## src/rtl/vga_pkg.sv

```systemverilog
// Shared VGA framebuffer constants and the rectangle-fill FSM state type.
// Coordinate widths cover the largest command values a caller may present.
package vga_pkg;

    localparam int unsigned FB_WIDTH_DEF  = 160;
    localparam int unsigned FB_HEIGHT_DEF = 120;

    localparam int unsigned X_W   = 9;
    localparam int unsigned Y_W   = 8;
    localparam int unsigned PIX_W = 8;

    typedef enum logic [1:0] {
        StIdle,
        StWaitVb,
        StFill,
        StDone
    } fill_state_t;

endpackage

```

## src/rtl/rect_fill_engine.sv

```systemverilog
// Rectangle fill engine: clips a command to the framebuffer and streams its pixels
// in raster order over a valid/ready write port, optionally deferring to vertical blank.
module rect_fill_engine
    import vga_pkg::*;
#(
    parameter int unsigned FB_WIDTH  = FB_WIDTH_DEF,
    parameter int unsigned FB_HEIGHT = FB_HEIGHT_DEF
) (
    input  logic             vga_clk,
    input  logic             rst_n,

    input  logic             cmd_valid,
    output logic             cmd_ready,
    input  logic [X_W-1:0]   cmd_x0,
    input  logic [X_W-1:0]   cmd_x1,
    input  logic [Y_W-1:0]   cmd_y0,
    input  logic [Y_W-1:0]   cmd_y1,
    input  logic [PIX_W-1:0] cmd_color,
    input  logic             cmd_vb_wait,
    input  logic             vblank,
    input  logic             abort,

    output logic             px_valid,
    input  logic             px_ready,
    output logic [X_W-1:0]   px_x,
    output logic [Y_W-1:0]   px_y,
    output logic [PIX_W-1:0] px_data,

    output logic             busy,
    output logic             done
);

    localparam logic [X_W-1:0] XMax = X_W'(FB_WIDTH - 1);
    localparam logic [Y_W-1:0] YMax = Y_W'(FB_HEIGHT - 1);

    fill_state_t      state_q, state_d;
    logic [X_W-1:0]   x0_q, x0_d;
    logic [X_W-1:0]   x1_q, x1_d;
    logic [Y_W-1:0]   y1_q, y1_d;
    logic [X_W-1:0]   px_x_q, px_x_d;
    logic [Y_W-1:0]   px_y_q, px_y_d;
    logic [PIX_W-1:0] px_data_q, px_data_d;

    logic [X_W-1:0] x1c;
    logic [Y_W-1:0] y1c;
    logic           cmd_empty;
    logic           row_end;
    logic           rect_end;

    always_comb begin
        x1c       = (cmd_x1 > XMax) ? XMax : cmd_x1;
        y1c       = (cmd_y1 > YMax) ? YMax : cmd_y1;
        cmd_empty = (cmd_x0 > x1c) || (cmd_y0 > y1c);
        row_end   = (px_x_q == x1_q);
        rect_end  = row_end && (px_y_q == y1_q);
    end

    always_comb begin
        state_d   = state_q;
        x0_d      = x0_q;
        x1_d      = x1_q;
        y1_d      = y1_q;
        px_x_d    = px_x_q;
        px_y_d    = px_y_q;
        px_data_d = px_data_q;

        unique case (state_q)
            StIdle: begin
                if (cmd_valid) begin
                    // Start coordinates and colour live directly in the output registers.
                    x0_d      = cmd_x0;
                    x1_d      = x1c;
                    y1_d      = y1c;
                    px_x_d    = cmd_x0;
                    px_y_d    = cmd_y0;
                    px_data_d = cmd_color;
                    if (cmd_empty) begin
                        state_d = StDone;
                    end else if (cmd_vb_wait) begin
                        state_d = StWaitVb;
                    end else begin
                        state_d = StFill;
                    end
                end
            end
            StWaitVb: begin
                if (abort) begin
                    state_d = StIdle;
                end else if (vblank) begin
                    state_d = StFill;
                end
            end
            StFill: begin
                if (px_ready) begin
                    if (rect_end) begin
                        state_d = StDone;
                    end else if (row_end) begin
                        px_x_d = x0_q;
                        px_y_d = px_y_q + Y_W'(1);
                    end else begin
                        px_x_d = px_x_q + X_W'(1);
                    end
                end
                // A handshake in the abort cycle still counts; abort wins the state.
                if (abort) begin
                    state_d = StIdle;
                end
            end
            StDone: begin
                state_d = StIdle;
            end
            default: begin
                state_d = StIdle;
            end
        endcase
    end

    always_ff @(posedge vga_clk or negedge rst_n) begin
        if (!rst_n) begin
            state_q   <= StIdle;
            x0_q      <= '0;
            x1_q      <= '0;
            y1_q      <= '0;
            px_x_q    <= '0;
            px_y_q    <= '0;
            px_data_q <= '0;
        end else begin
            state_q   <= state_d;
            x0_q      <= x0_d;
            x1_q      <= x1_d;
            y1_q      <= y1_d;
            px_x_q    <= px_x_d;
            px_y_q    <= px_y_d;
            px_data_q <= px_data_d;
        end
    end

    always_comb begin
        cmd_ready = (state_q == StIdle);
        px_valid  = (state_q == StFill);
        busy      = (state_q != StIdle);
        done      = (state_q == StDone);
        px_x      = px_x_q;
        px_y      = px_y_q;
        px_data   = px_data_q;
    end

endmodule

```

## config.mk

```make
export PLATFORM = asap7
export DESIGN_NAME = rect_fill_engine
export DESIGN_NICKNAME = d
export VERILOG_FILES = /design/src/rtl/vga_pkg.sv /design/src/rtl/rect_fill_engine.sv
export SDC_FILE = /design/constraint.sdc
export NUM_CORES = 1
export LEC_CHECK = 0
export BUFFER_PORTS_ARGS = -buffer_cell BUFx3_ASAP7_75t_R
export CAP_MARGIN = 40
export CORE_MARGIN = 1
export CORE_UTILIZATION = 25
export CORNER = TC
export DETAILED_ROUTE_END_ITERATION = 10
export PLACE_DENSITY = 0.57
export SLEW_MARGIN = 0
export SYNTH_ARGS = -nofsm -noshare
export SYNTH_HDL_FRONTEND = slang
export SYNTH_SLANG_ARGS = --single-unit
```

## constraint.sdc

```tcl
# times in ps, capacitances in fF
create_clock -name vga_clk -period 335 [get_ports vga_clk]
set_input_delay 67 -clock vga_clk [delete_from_list [all_inputs] [get_ports vga_clk]]
set_output_delay 67 -clock vga_clk [all_outputs]
set_load 1 [all_outputs]
```

==> results of run 1 <==
area by class of cell:
type	count	area, µm²
Tie cell	51	2.231
Sequential cell	51	19.33
Tap cell	108	3.149
Inverter	63	2.756
Multi-Input combinational cell	274	30.05
Timing Repair Buffer	107	9.477
Clock inverter	1	0.08748
Clock buffer	7	0.7873
Fill cell	999	145.5
through the flow:
stage                     instance area [µm²]  instances  power (mW)  hold WS, ps
after floorplan                         55.97        458      0.8761        45.84
after global placement                  66.85        653       1.039        59.81
after detailed placement                66.85        653       1.044        60.85
after CTS                               67.72        661       1.149        21.74
after global routing                    67.87        662       1.195        18.55
final                                   67.87        662       1.147        20.75
placed cells by master, fill, tap and decap left out, drive strengths merged, types with 8 or more instances in the layout:
master	n
AO21	55
BUF	114
OR3	17
AND4	8
AND3	15
OA211	13
NOR2	21
INV	64
NAND2	18
AO22	8
OAI21	8
AND2	22
DFFASRHQN	51
OA21	11
XNOR2	19
AOI21	10
TIEHI	51
flip-flops by register name, indices dropped and copies added (netlist names):
| signal | count |
|---|---|
| state_q | 2 |
| x1_q | 8 |
| px_data | 8 |
| px_x | 9 |
| y1_q | 7 |
| x0_q | 9 |
| px_y | 8 |
cell families after synthesis:
kind of cell | share of synthesized area, %
compound gates | 26.97
simple gates | 20.49
other cells | 0.08132
fa+ha+maj | 0.4879
buf+inv | 8.105
xor+xnor | 7.915
flops | 35.94
power by group through the flow:
stage               combinational [mW]  sequential (mW)  clock (mW)
floorplan                        0.501            0.375           0
CTS                              0.658            0.383       0.108
global route                     0.693            0.389       0.113
global placement                 0.650            0.389           0
finish                           0.659            0.382       0.105
detailed placement               0.655            0.389           0
worst paths after layout:
check                      startpoint       to  slack, ps
max                           px_x[3]  px_y[2]          9
min                         cmd_x0[8]  x0_q[8]         21
max reg2reg                   px_x[3]  px_y[2]          9
min reg2reg                   y1_q[6]  y1_q[6]         58
max in group asynchronous       rst_n  y1_q[1]        266
min in group asynchronous       rst_n  x0_q[3]         26
metal layers:
layer | share of wire [%] | wire (µm)
M7 | 0 | 0
M6 | 0 | 0
M5 | 3.7 | 49
M4 | 8.0 | 106
M3 | 50 | 663
M2 | 38 | 504
==> flow_summary.json, run 1 <==
{
  "finalCritPeriodShare_pct": 97.28,
  "dpl_worst_slack_ps": -2.597,
  "cp.arrival_ps": 371,
  "core_area_um2": 213.4,
  "drc": 0,
  "nets": 602,
  "fin_setup_tns_ps": 0,
  "grt_pass1_vias": 4060,
  "clk_pin_slew_ps": 34,
  "ys_ff_latch": 51,
  "synthArstFlopShare_pct": 100.0,
  "clock_power_share_pct": 9.2,
  "gr-total-overflow": 0,
  "use_m3_pct": 12.09,
  "grt_pass1_wl_mm": 2.069,
  "ys.flop_type": "DFFASRHQNx1",
  "slew_violations": 0,
  "start_util_pct": 25.21,
  "yosysSeqAreaShare_pct": 35.94,
  "clockRootBuffer": "BUFx4",
  "synth_top_area_cell": "DFFASRHQNx1",
  "synth_commonest_cells": "INVx1, AO21x1, DFFASRHQNx1",
  "synth_top_area_share_pct": 35.94,
  "cts_resized": 0,
  "port_buffers": 77,
  "startpoint_type": "flip-flop",
  "crit_cells": 9,
  "r2r_cells": 9,
  "hold_viol": 0,
  "ant_nets": 0,
  "yosys-top-cells-area": "DFFASRHQNx1, AO21x1, INVx1",
  "grt_max_degree": 52,
  "cts_setup_buffers": 0,
  "p_leak_nw": 47.50,
  "use_m4_pct": 2.102,
  "yosys_warnings": 1,
  "setup_violations": 0,
  "drv_cap": 0,
  "intPower_uw": 699.6,
  "synthCells": 408,
  "p_switching_uw": 447.1,
  "cts_tree": "built",
  "slowest_delay_ps": 72,
  "fp.dieArea_um2": 277.8,
  "path_cells": "XNOR2x2, OA211x2, OA211x2, AND4x1, NAND3x1, AOI21x1, BUFx6f, OAI21x1, AO22x1",
  "max-clock-path-buffers": 2,
  "swShare_pct": 38.99,
  "critPathTopFamily": "compound AO/OA/AOI/OAI gates",
  "worstPathMaxFanout": 12,
  "gp_congestion": 0.5699,
  "fin_crit_ps": 325.9,
  "die_y_um": 16.67,
  "worst_setup_path_end_kind": "flip-flop",
  "area_delta_synth_final_pct": 26.19,
  "path_class": "reg -> reg",
  "first_iter_violations": 75,
  "antennaDiodeCount": 0,
  "clock_sinks": 51,
  "routed_wirelength_mm": 1.323,
  "finish.utilization_pct": 31.81,
  "synth.most_common_cell": "INVx1",
  "critPathMostFrequentCell": "OA211x2",
  "syn_area_um2": 53.79,
  "hpwl_mm": 1.046,
  "cts_made_buffers": 5,
  "fin_ws_ps": 9.120,
  "ir_drop_v": 0.003689,
  "fp.dieW_um": 16.67,
  "status": "finished, final reports clean",
  "vias": 4203,
  "crit_slowest_cell": "DFFASRHQNx1",
  "h-tree-depth": 2,
  "wl_per_cell_um": 1.998,
  "rows": 54,
  "vias_per_cell": 6.349,
  "clock_latency_ps": 63,
  "ios": 78,
  "fmax_ghz": 3.069,
  "hold_path_class": "in -> reg",
  "drive_above_1_share_pct": 35.56,
  "ys_types": 39,
  "cp.required_ps": 381,
  "p_seq_share_pct": 33.3,
  "critical_path_buf_inv_count": 1,
  "rsz0062_at_grt": "no",
  "busiest_layer": "M2",
  "hold_depth": 2,
  "worstMarginPinSlew_ps": 175.1,
  "ctsHoldBuffers": 0,
  "m2_usage_pct": 12.57,
  "gr-usage-all-layers_pct": 5.856,
  "finClkSkew_ps": 6.404,
  "power_frac_comb_pct": 57.5,
  "power_density_nw_per_um2": 16900,
  "relSlewSlack_pct": 45.29,
  "drt-pass1-iter-count": 4,
  "avgSynthCellArea_um2": 0.1318
}
(Power assumes the default switching activity.)
==> run 2, diff against run 1 <==
Settings changed: CELL_PAD_IN_SITES_DETAIL_PLACEMENT from default to 1, CELL_PAD_IN_SITES_GLOBAL_PLACEMENT from default to 2, PLACE_DENSITY 0.57 to 0.75.
==> flow_summary.json, run 2 (same netlist as run 1, synthesis figures left out) <==
{
  "status": "finished, final reports clean",
  "routed_wirelength_mm": 1.421,
  "wl_per_cell_um": 2.121,
  "p_seq_share_pct": 31.7,
  "totalPowerFinal_mw": 1.176,
  "max-clock-path-buffers": 2,
  "ios": 78,
  "clock_power_share_pct": 9.4,
  "antennaDiodeCount": 0,
  "finClkSkew_ps": 5.485,
  "clockRootBuffer": "BUFx4",
  "final_cell_area_um2": 68.67,
  "drv_cap": 0,
  "finish.utilization_pct": 32.19,
  "vias": 4297,
  "path_class": "reg -> reg",
  "worstMarginPinSlew_ps": 172.5,
  "power_frac_comb_pct": 58.9,
  "wl_m2_um": 570,
  "finalCritPeriodShare_pct": 97.74,
  "cts_made_buffers": 5,
  "cp.arrival_ps": 382,
  "grt_max_degree": 52,
  "crit_slowest_cell": "DFFASRHQNx1",
  "power_density_nw_per_um2": 17130,
  "hpwl_mm": 1.138,
  "ctsHoldBuffers": 0,
  "wl_m4_um": 88,
  "ant_nets": 0,
  "vias_per_cell": 6.413,
  "setup_violations": 0,
  "fp.dieW_um": 16.67,
  "h-tree-depth": 2,
  "top_layer": "M5",
  "p_leak_nw": 48.63,
  "relSlewSlack_pct": 46.08,
  "port_buffers": 77,
  "area_delta_synth_final_pct": 27.68,
  "route.m3.wl_um": 715,
  "mostFrequentLayoutCells": "BUFx3, INVx1, AO21x1, DFFASRHQNx1, TIEHIx1",
  "fin_setup_tns_ps": 0,
  "p_switching_uw": 454.0,
  "mostFrequentLayoutCell": "BUFx3",
  "fp.dieArea_um2": 277.8,
  "n_fill_cell": 1214,
  "grt_pass1_vias": 4260,
  "drc": 0,
  "drive_above_1_share_pct": 36.65,
  "critPathTopFamily": "simple AND/OR/NAND/NOR gates",
  "swShare_pct": 38.59,
  "hold_viol": 0,
  "first_iter_violations": 91,
  "worstPathMaxFanout": 8,
  "core_area_um2": 213.4,
  "slowest_delay_ps": 74,
  "nets": 610,
  "die_y_um": 16.67,
  "ir_drop_v": 0.003916,
  "gp_congestion": 0.5344,
  "start_util_pct": 25.21,
  "gr-total-overflow": 0,
  "slew_violations": 0,
  "gr-usage-all-layers_pct": 6.160,
  "drt-pass1-iter-count": 3,
  "fin_crit_ps": 327.4,
  "hold_path_class": "in -> reg",
  "intPower_uw": 722.4,
  "critPathMostFrequentCell": "OR4x1",
  "place_area_um2": 67.23,
  "cp.required_ps": 390,
  "critical_path_buf_inv_count": 1,
  "rows": 54,
  "grt_pass1_wl_mm": 2.210,
  "clock_latency_ps": 61,
  "clock_sinks": 51,
  "cts_tree": "built",
  "fmax_ghz": 3.054,
  "path_cells": "XOR2x2, OR4x1, OR4x1, NOR2x2, AO21x2, BUFx6f, OR3x1, AOI21x1, AO221x1",
  "worst_setup_path_end_kind": "flip-flop",
  "clk_pin_slew_ps": 31,
  "startpoint_type": "flip-flop"
}
==> run 2: changes by cell type in the layout (fill, tap and decap cells not counted) <==
cell and delta:
INVx2 +1, INVx1 -1, INVx4 -1, BUFx8 +1, BUFx2 -1, INVx3 +1, BUFx3 +8
==> run 2: routing by layer <==
metal  track usage [%]  vias to the layer above
M1                   -                     1640
M2               13.54                     2429
M3               13.21                      177
M4               1.416                       51
M5               1.583                        0
M6                   0                        0
M7                   0                        -
==> run 2: path summary, 6_finish.rpt <==
check,startpoint,end,slack (ps),cells past startpoint
max in group asynchronous,rst_n,x0_q[6],267,1
min,cmd_x0[7],x0_q[7],23,2
min in group asynchronous,rst_n,px_y[1],26,1
min reg2reg,y1_q[4],y1_q[4],58,1
max reg2reg,px_y[0],px_x[0],8,9
max,px_y[0],px_x[0],8,9
==> run 2: power by group through the flow <==
stage	clock network (mW)	logic (mW)	registers [mW]
6_report	0.111	0.692	0.373
5_1_grt	0.119	0.726	0.379
4_1_cts	0.114	0.679	0.376
3_5_place_dp	0	0.677	0.382
3_3_place_gp	0	0.670	0.381
2_1_floorplan	0	0.501	0.375
==> run 2: layout make-up <==
type | count | area, µm² | share of cell area, %
clock buffers | 7 | 0.8894 | 1.295
clock inverters | 1 | 0.07290 | 0.1062
inverters | 63 | 2.770 | 4.034
multi-input cells | 274 | 30.05 | 43.76
flip-flops and latches | 51 | 19.33 | 28.15
well taps | 108 | 3.149 | 4.586
tie cells | 51 | 2.231 | 3.248
repair buffers | 115 | 10.18 | 14.82
==> run 2: repair_timing <==
item	CTS	global route
hold endpoints to repair	0	0
gates resized for setup	0	3
setup endpoints to repair	0	7
setup buffers	0	4
==> run 2: metrics by stage <==
step	setup slack [ps]	std cells	hold slack [ps]
floorplan	2.688	458	45.84
global placement	3.474	658	60.26
detailed placement	-1.973	658	60.52
CTS	0.4156	666	22.20
global route	-0.5105	670	20.37
finish	7.573	670	22.93
==> run 3, diff against run 2 <==
Settings changed: PLACE_DENSITY 0.75 to 0.72.
Clock period 335 ps to 410 ps, I/O delays scaled along.
==> flow_summary.json, run 3 (same netlist as run 1, synthesis figures left out) <==
{
  "status": "finished, final reports clean",
  "cp.arrival_ps": 287,
  "layout.cells.non_filler": 640,
  "route.m3.wl_um": 684,
  "p_seq_share_pct": 34.2,
  "vias_per_cell": 6.398,
  "drive_above_1_share_pct": 32.89,
  "final_cell_area_um2": 65.90,
  "worstPathMaxFanout": 21,
  "nets": 580,
  "drv_cap": 0,
  "fmax_ghz": 2.712,
  "crit_slowest_cell": "DFFASRHQNx1",
  "power_density_nw_per_um2": 13960,
  "n_fill_cell": 1210,
  "slew_violations": 0,
  "fin_crit_ps": 368.7,
  "relSlewSlack_pct": 44.71,
  "clock_sinks": 51,
  "cts_resized": 0,
  "fp.dieArea_um2": 277.8,
  "finalCritPeriodShare_pct": 89.93,
  "finish.utilization_pct": 30.89,
  "ctsHoldBuffers": 0,
  "path_class": "reg -> out",
  "gp_congestion": 0.5370,
  "area_delta_synth_final_pct": 22.53,
  "max-clock-path-buffers": 2,
  "hold_path_class": "in -> reg",
  "wl_m2_um": 566,
  "swShare_pct": 39.83,
  "grt_max_degree": 52,
  "path_cells": "INVx1, NAND2x1, INVx1, BUFx3, BUFx3",
  "ios": 78,
  "cts_setup_buffers": 0,
  "fin_setup_tns_ps": 0,
  "first_iter_violations": 54,
  "mostFrequentLayoutCells": "BUFx3, INVx1, AO21x1, DFFASRHQNx1, TIEHIx1",
  "intPower_uw": 553.6,
  "worst_setup_path_end_kind": "primary output",
  "hold_viol": 0,
  "startpoint_type": "flip-flop",
  "rows": 54,
  "finClkSkew_ps": 5.592,
  "port_buffers": 77,
  "rsz0062_at_grt": "no",
  "cts_made_buffers": 5,
  "dp.cells": 632,
  "wl_per_cell_um": 2.145,
  "p_leak_nw": 44.67,
  "clk_pin_slew_ps": 33,
  "fin_ws_ps": 41.30,
  "h-tree-depth": 2,
  "totalPowerFinal_uw": 920.1,
  "drc": 0,
  "fp.dieW_um": 16.67,
  "cp.required_ps": 328,
  "power_frac_comb_pct": 56.0,
  "whs_ps": 36.35,
  "grt_pass1_wl_mm": 2.108,
  "grt_pass1_vias": 4001,
  "hpwl_mm": 1.067,
  "ir_drop_v": 0.002448,
  "multiInputGateArea_um2": 30.05,
  "p_switching_uw": 366.4,
  "clockRootBuffer": "BUFx4",
  "gr-usage-all-layers_pct": 6.013,
  "core_area_um2": 213.4,
  "dpl_worst_slack_ps": 49.57,
  "worstMarginPinSlew_ps": 176.9,
  "place_area_um2": 64.95,
  "clock_latency_ps": 62,
  "vias": 4095,
  "gr-total-overflow": 0,
  "drt-pass1-iter-count": 3,
  "regToRegSetupSlack_ps": 56,
  "clock_power_share_pct": 9.8,
  "routed_wirelength_mm": 1.373,
  "cts_tree": "built",
  "die_y_um": 16.67,
  "start_util_pct": 25.21,
  "regArea_um2": 19.33,
  "ant_nets": 0,
  "setup_violations": 0,
  "mostFrequentLayoutCell": "BUFx3",
  "wl_m4_um": 74,
  "antennaDiodeCount": 0,
  "slowest_delay_ps": 82
}
[run 3: changes by cell type in the layout (fill, tap and decap cells not counted)]
cell    change
INVx6       +2
INVx3       -1
BUFx6f      -2
INVx2       -1
INVx1       +1
BUFx8       -1
BUFx3      -28
[run 3: area by class of cell]
| class | instances | area share, % |
|---|---|---|
| Multi-Input combinational cell | 274 | 45.60 |
| Sequential cell | 51 | 29.34 |
| Timing Repair Buffer | 85 | 11.28 |
| Tap cell | 108 | 4.779 |
| Inverter | 63 | 4.181 |
| Tie cell | 51 | 3.385 |
| Clock buffer | 6 | 1.084 |
| Clock inverter | 2 | 0.3540 |
[run 3: power groups by stage]
stage,Combinational [mW],Sequential [mW],Clock [mW]
finish,0.515,0.315,0.0903
global route,0.542,0.321,0.0979
CTS,0.520,0.316,0.0935
detailed placement,0.518,0.320,0
global placement,0.512,0.320,0
floorplan,0.410,0.306,0
[run 3: worst paths after layout]
path | startpoint | cells past startpoint | endpoint
min in group asynchronous | rst_n | 1 | px_y[5]
hold / removal | cmd_x0[5] | 2 | x0_q[5]
hold reg to reg | y1_q[6] | 1 | y1_q[6]
setup / recovery | state_q[1] | 5 | px_valid
max in group asynchronous | rst_n | 1 | x0_q[1]
setup reg to reg | px_y[0] | 8 | px_y[6]
[run 3: critical path, delay by kind of cell, from the launching register on]
family / cells / cell delay (ps)
buffers and inverters: 4 / 122
flip-flops: 1 / 82
AND/OR/NAND/NOR: 1 / 17
[run 3: metal layers]
| metal | GRT usage, % | share of wire [%] |
|---|---|---|
| M7 | 0 | 0 |
| M6 | 0 | 0 |
| M5 | 1.786 | 3.4 |
| M4 | 1.500 | 5.4 |
| M3 | 12.59 | 50 |
| M2 | 13.26 | 41 |
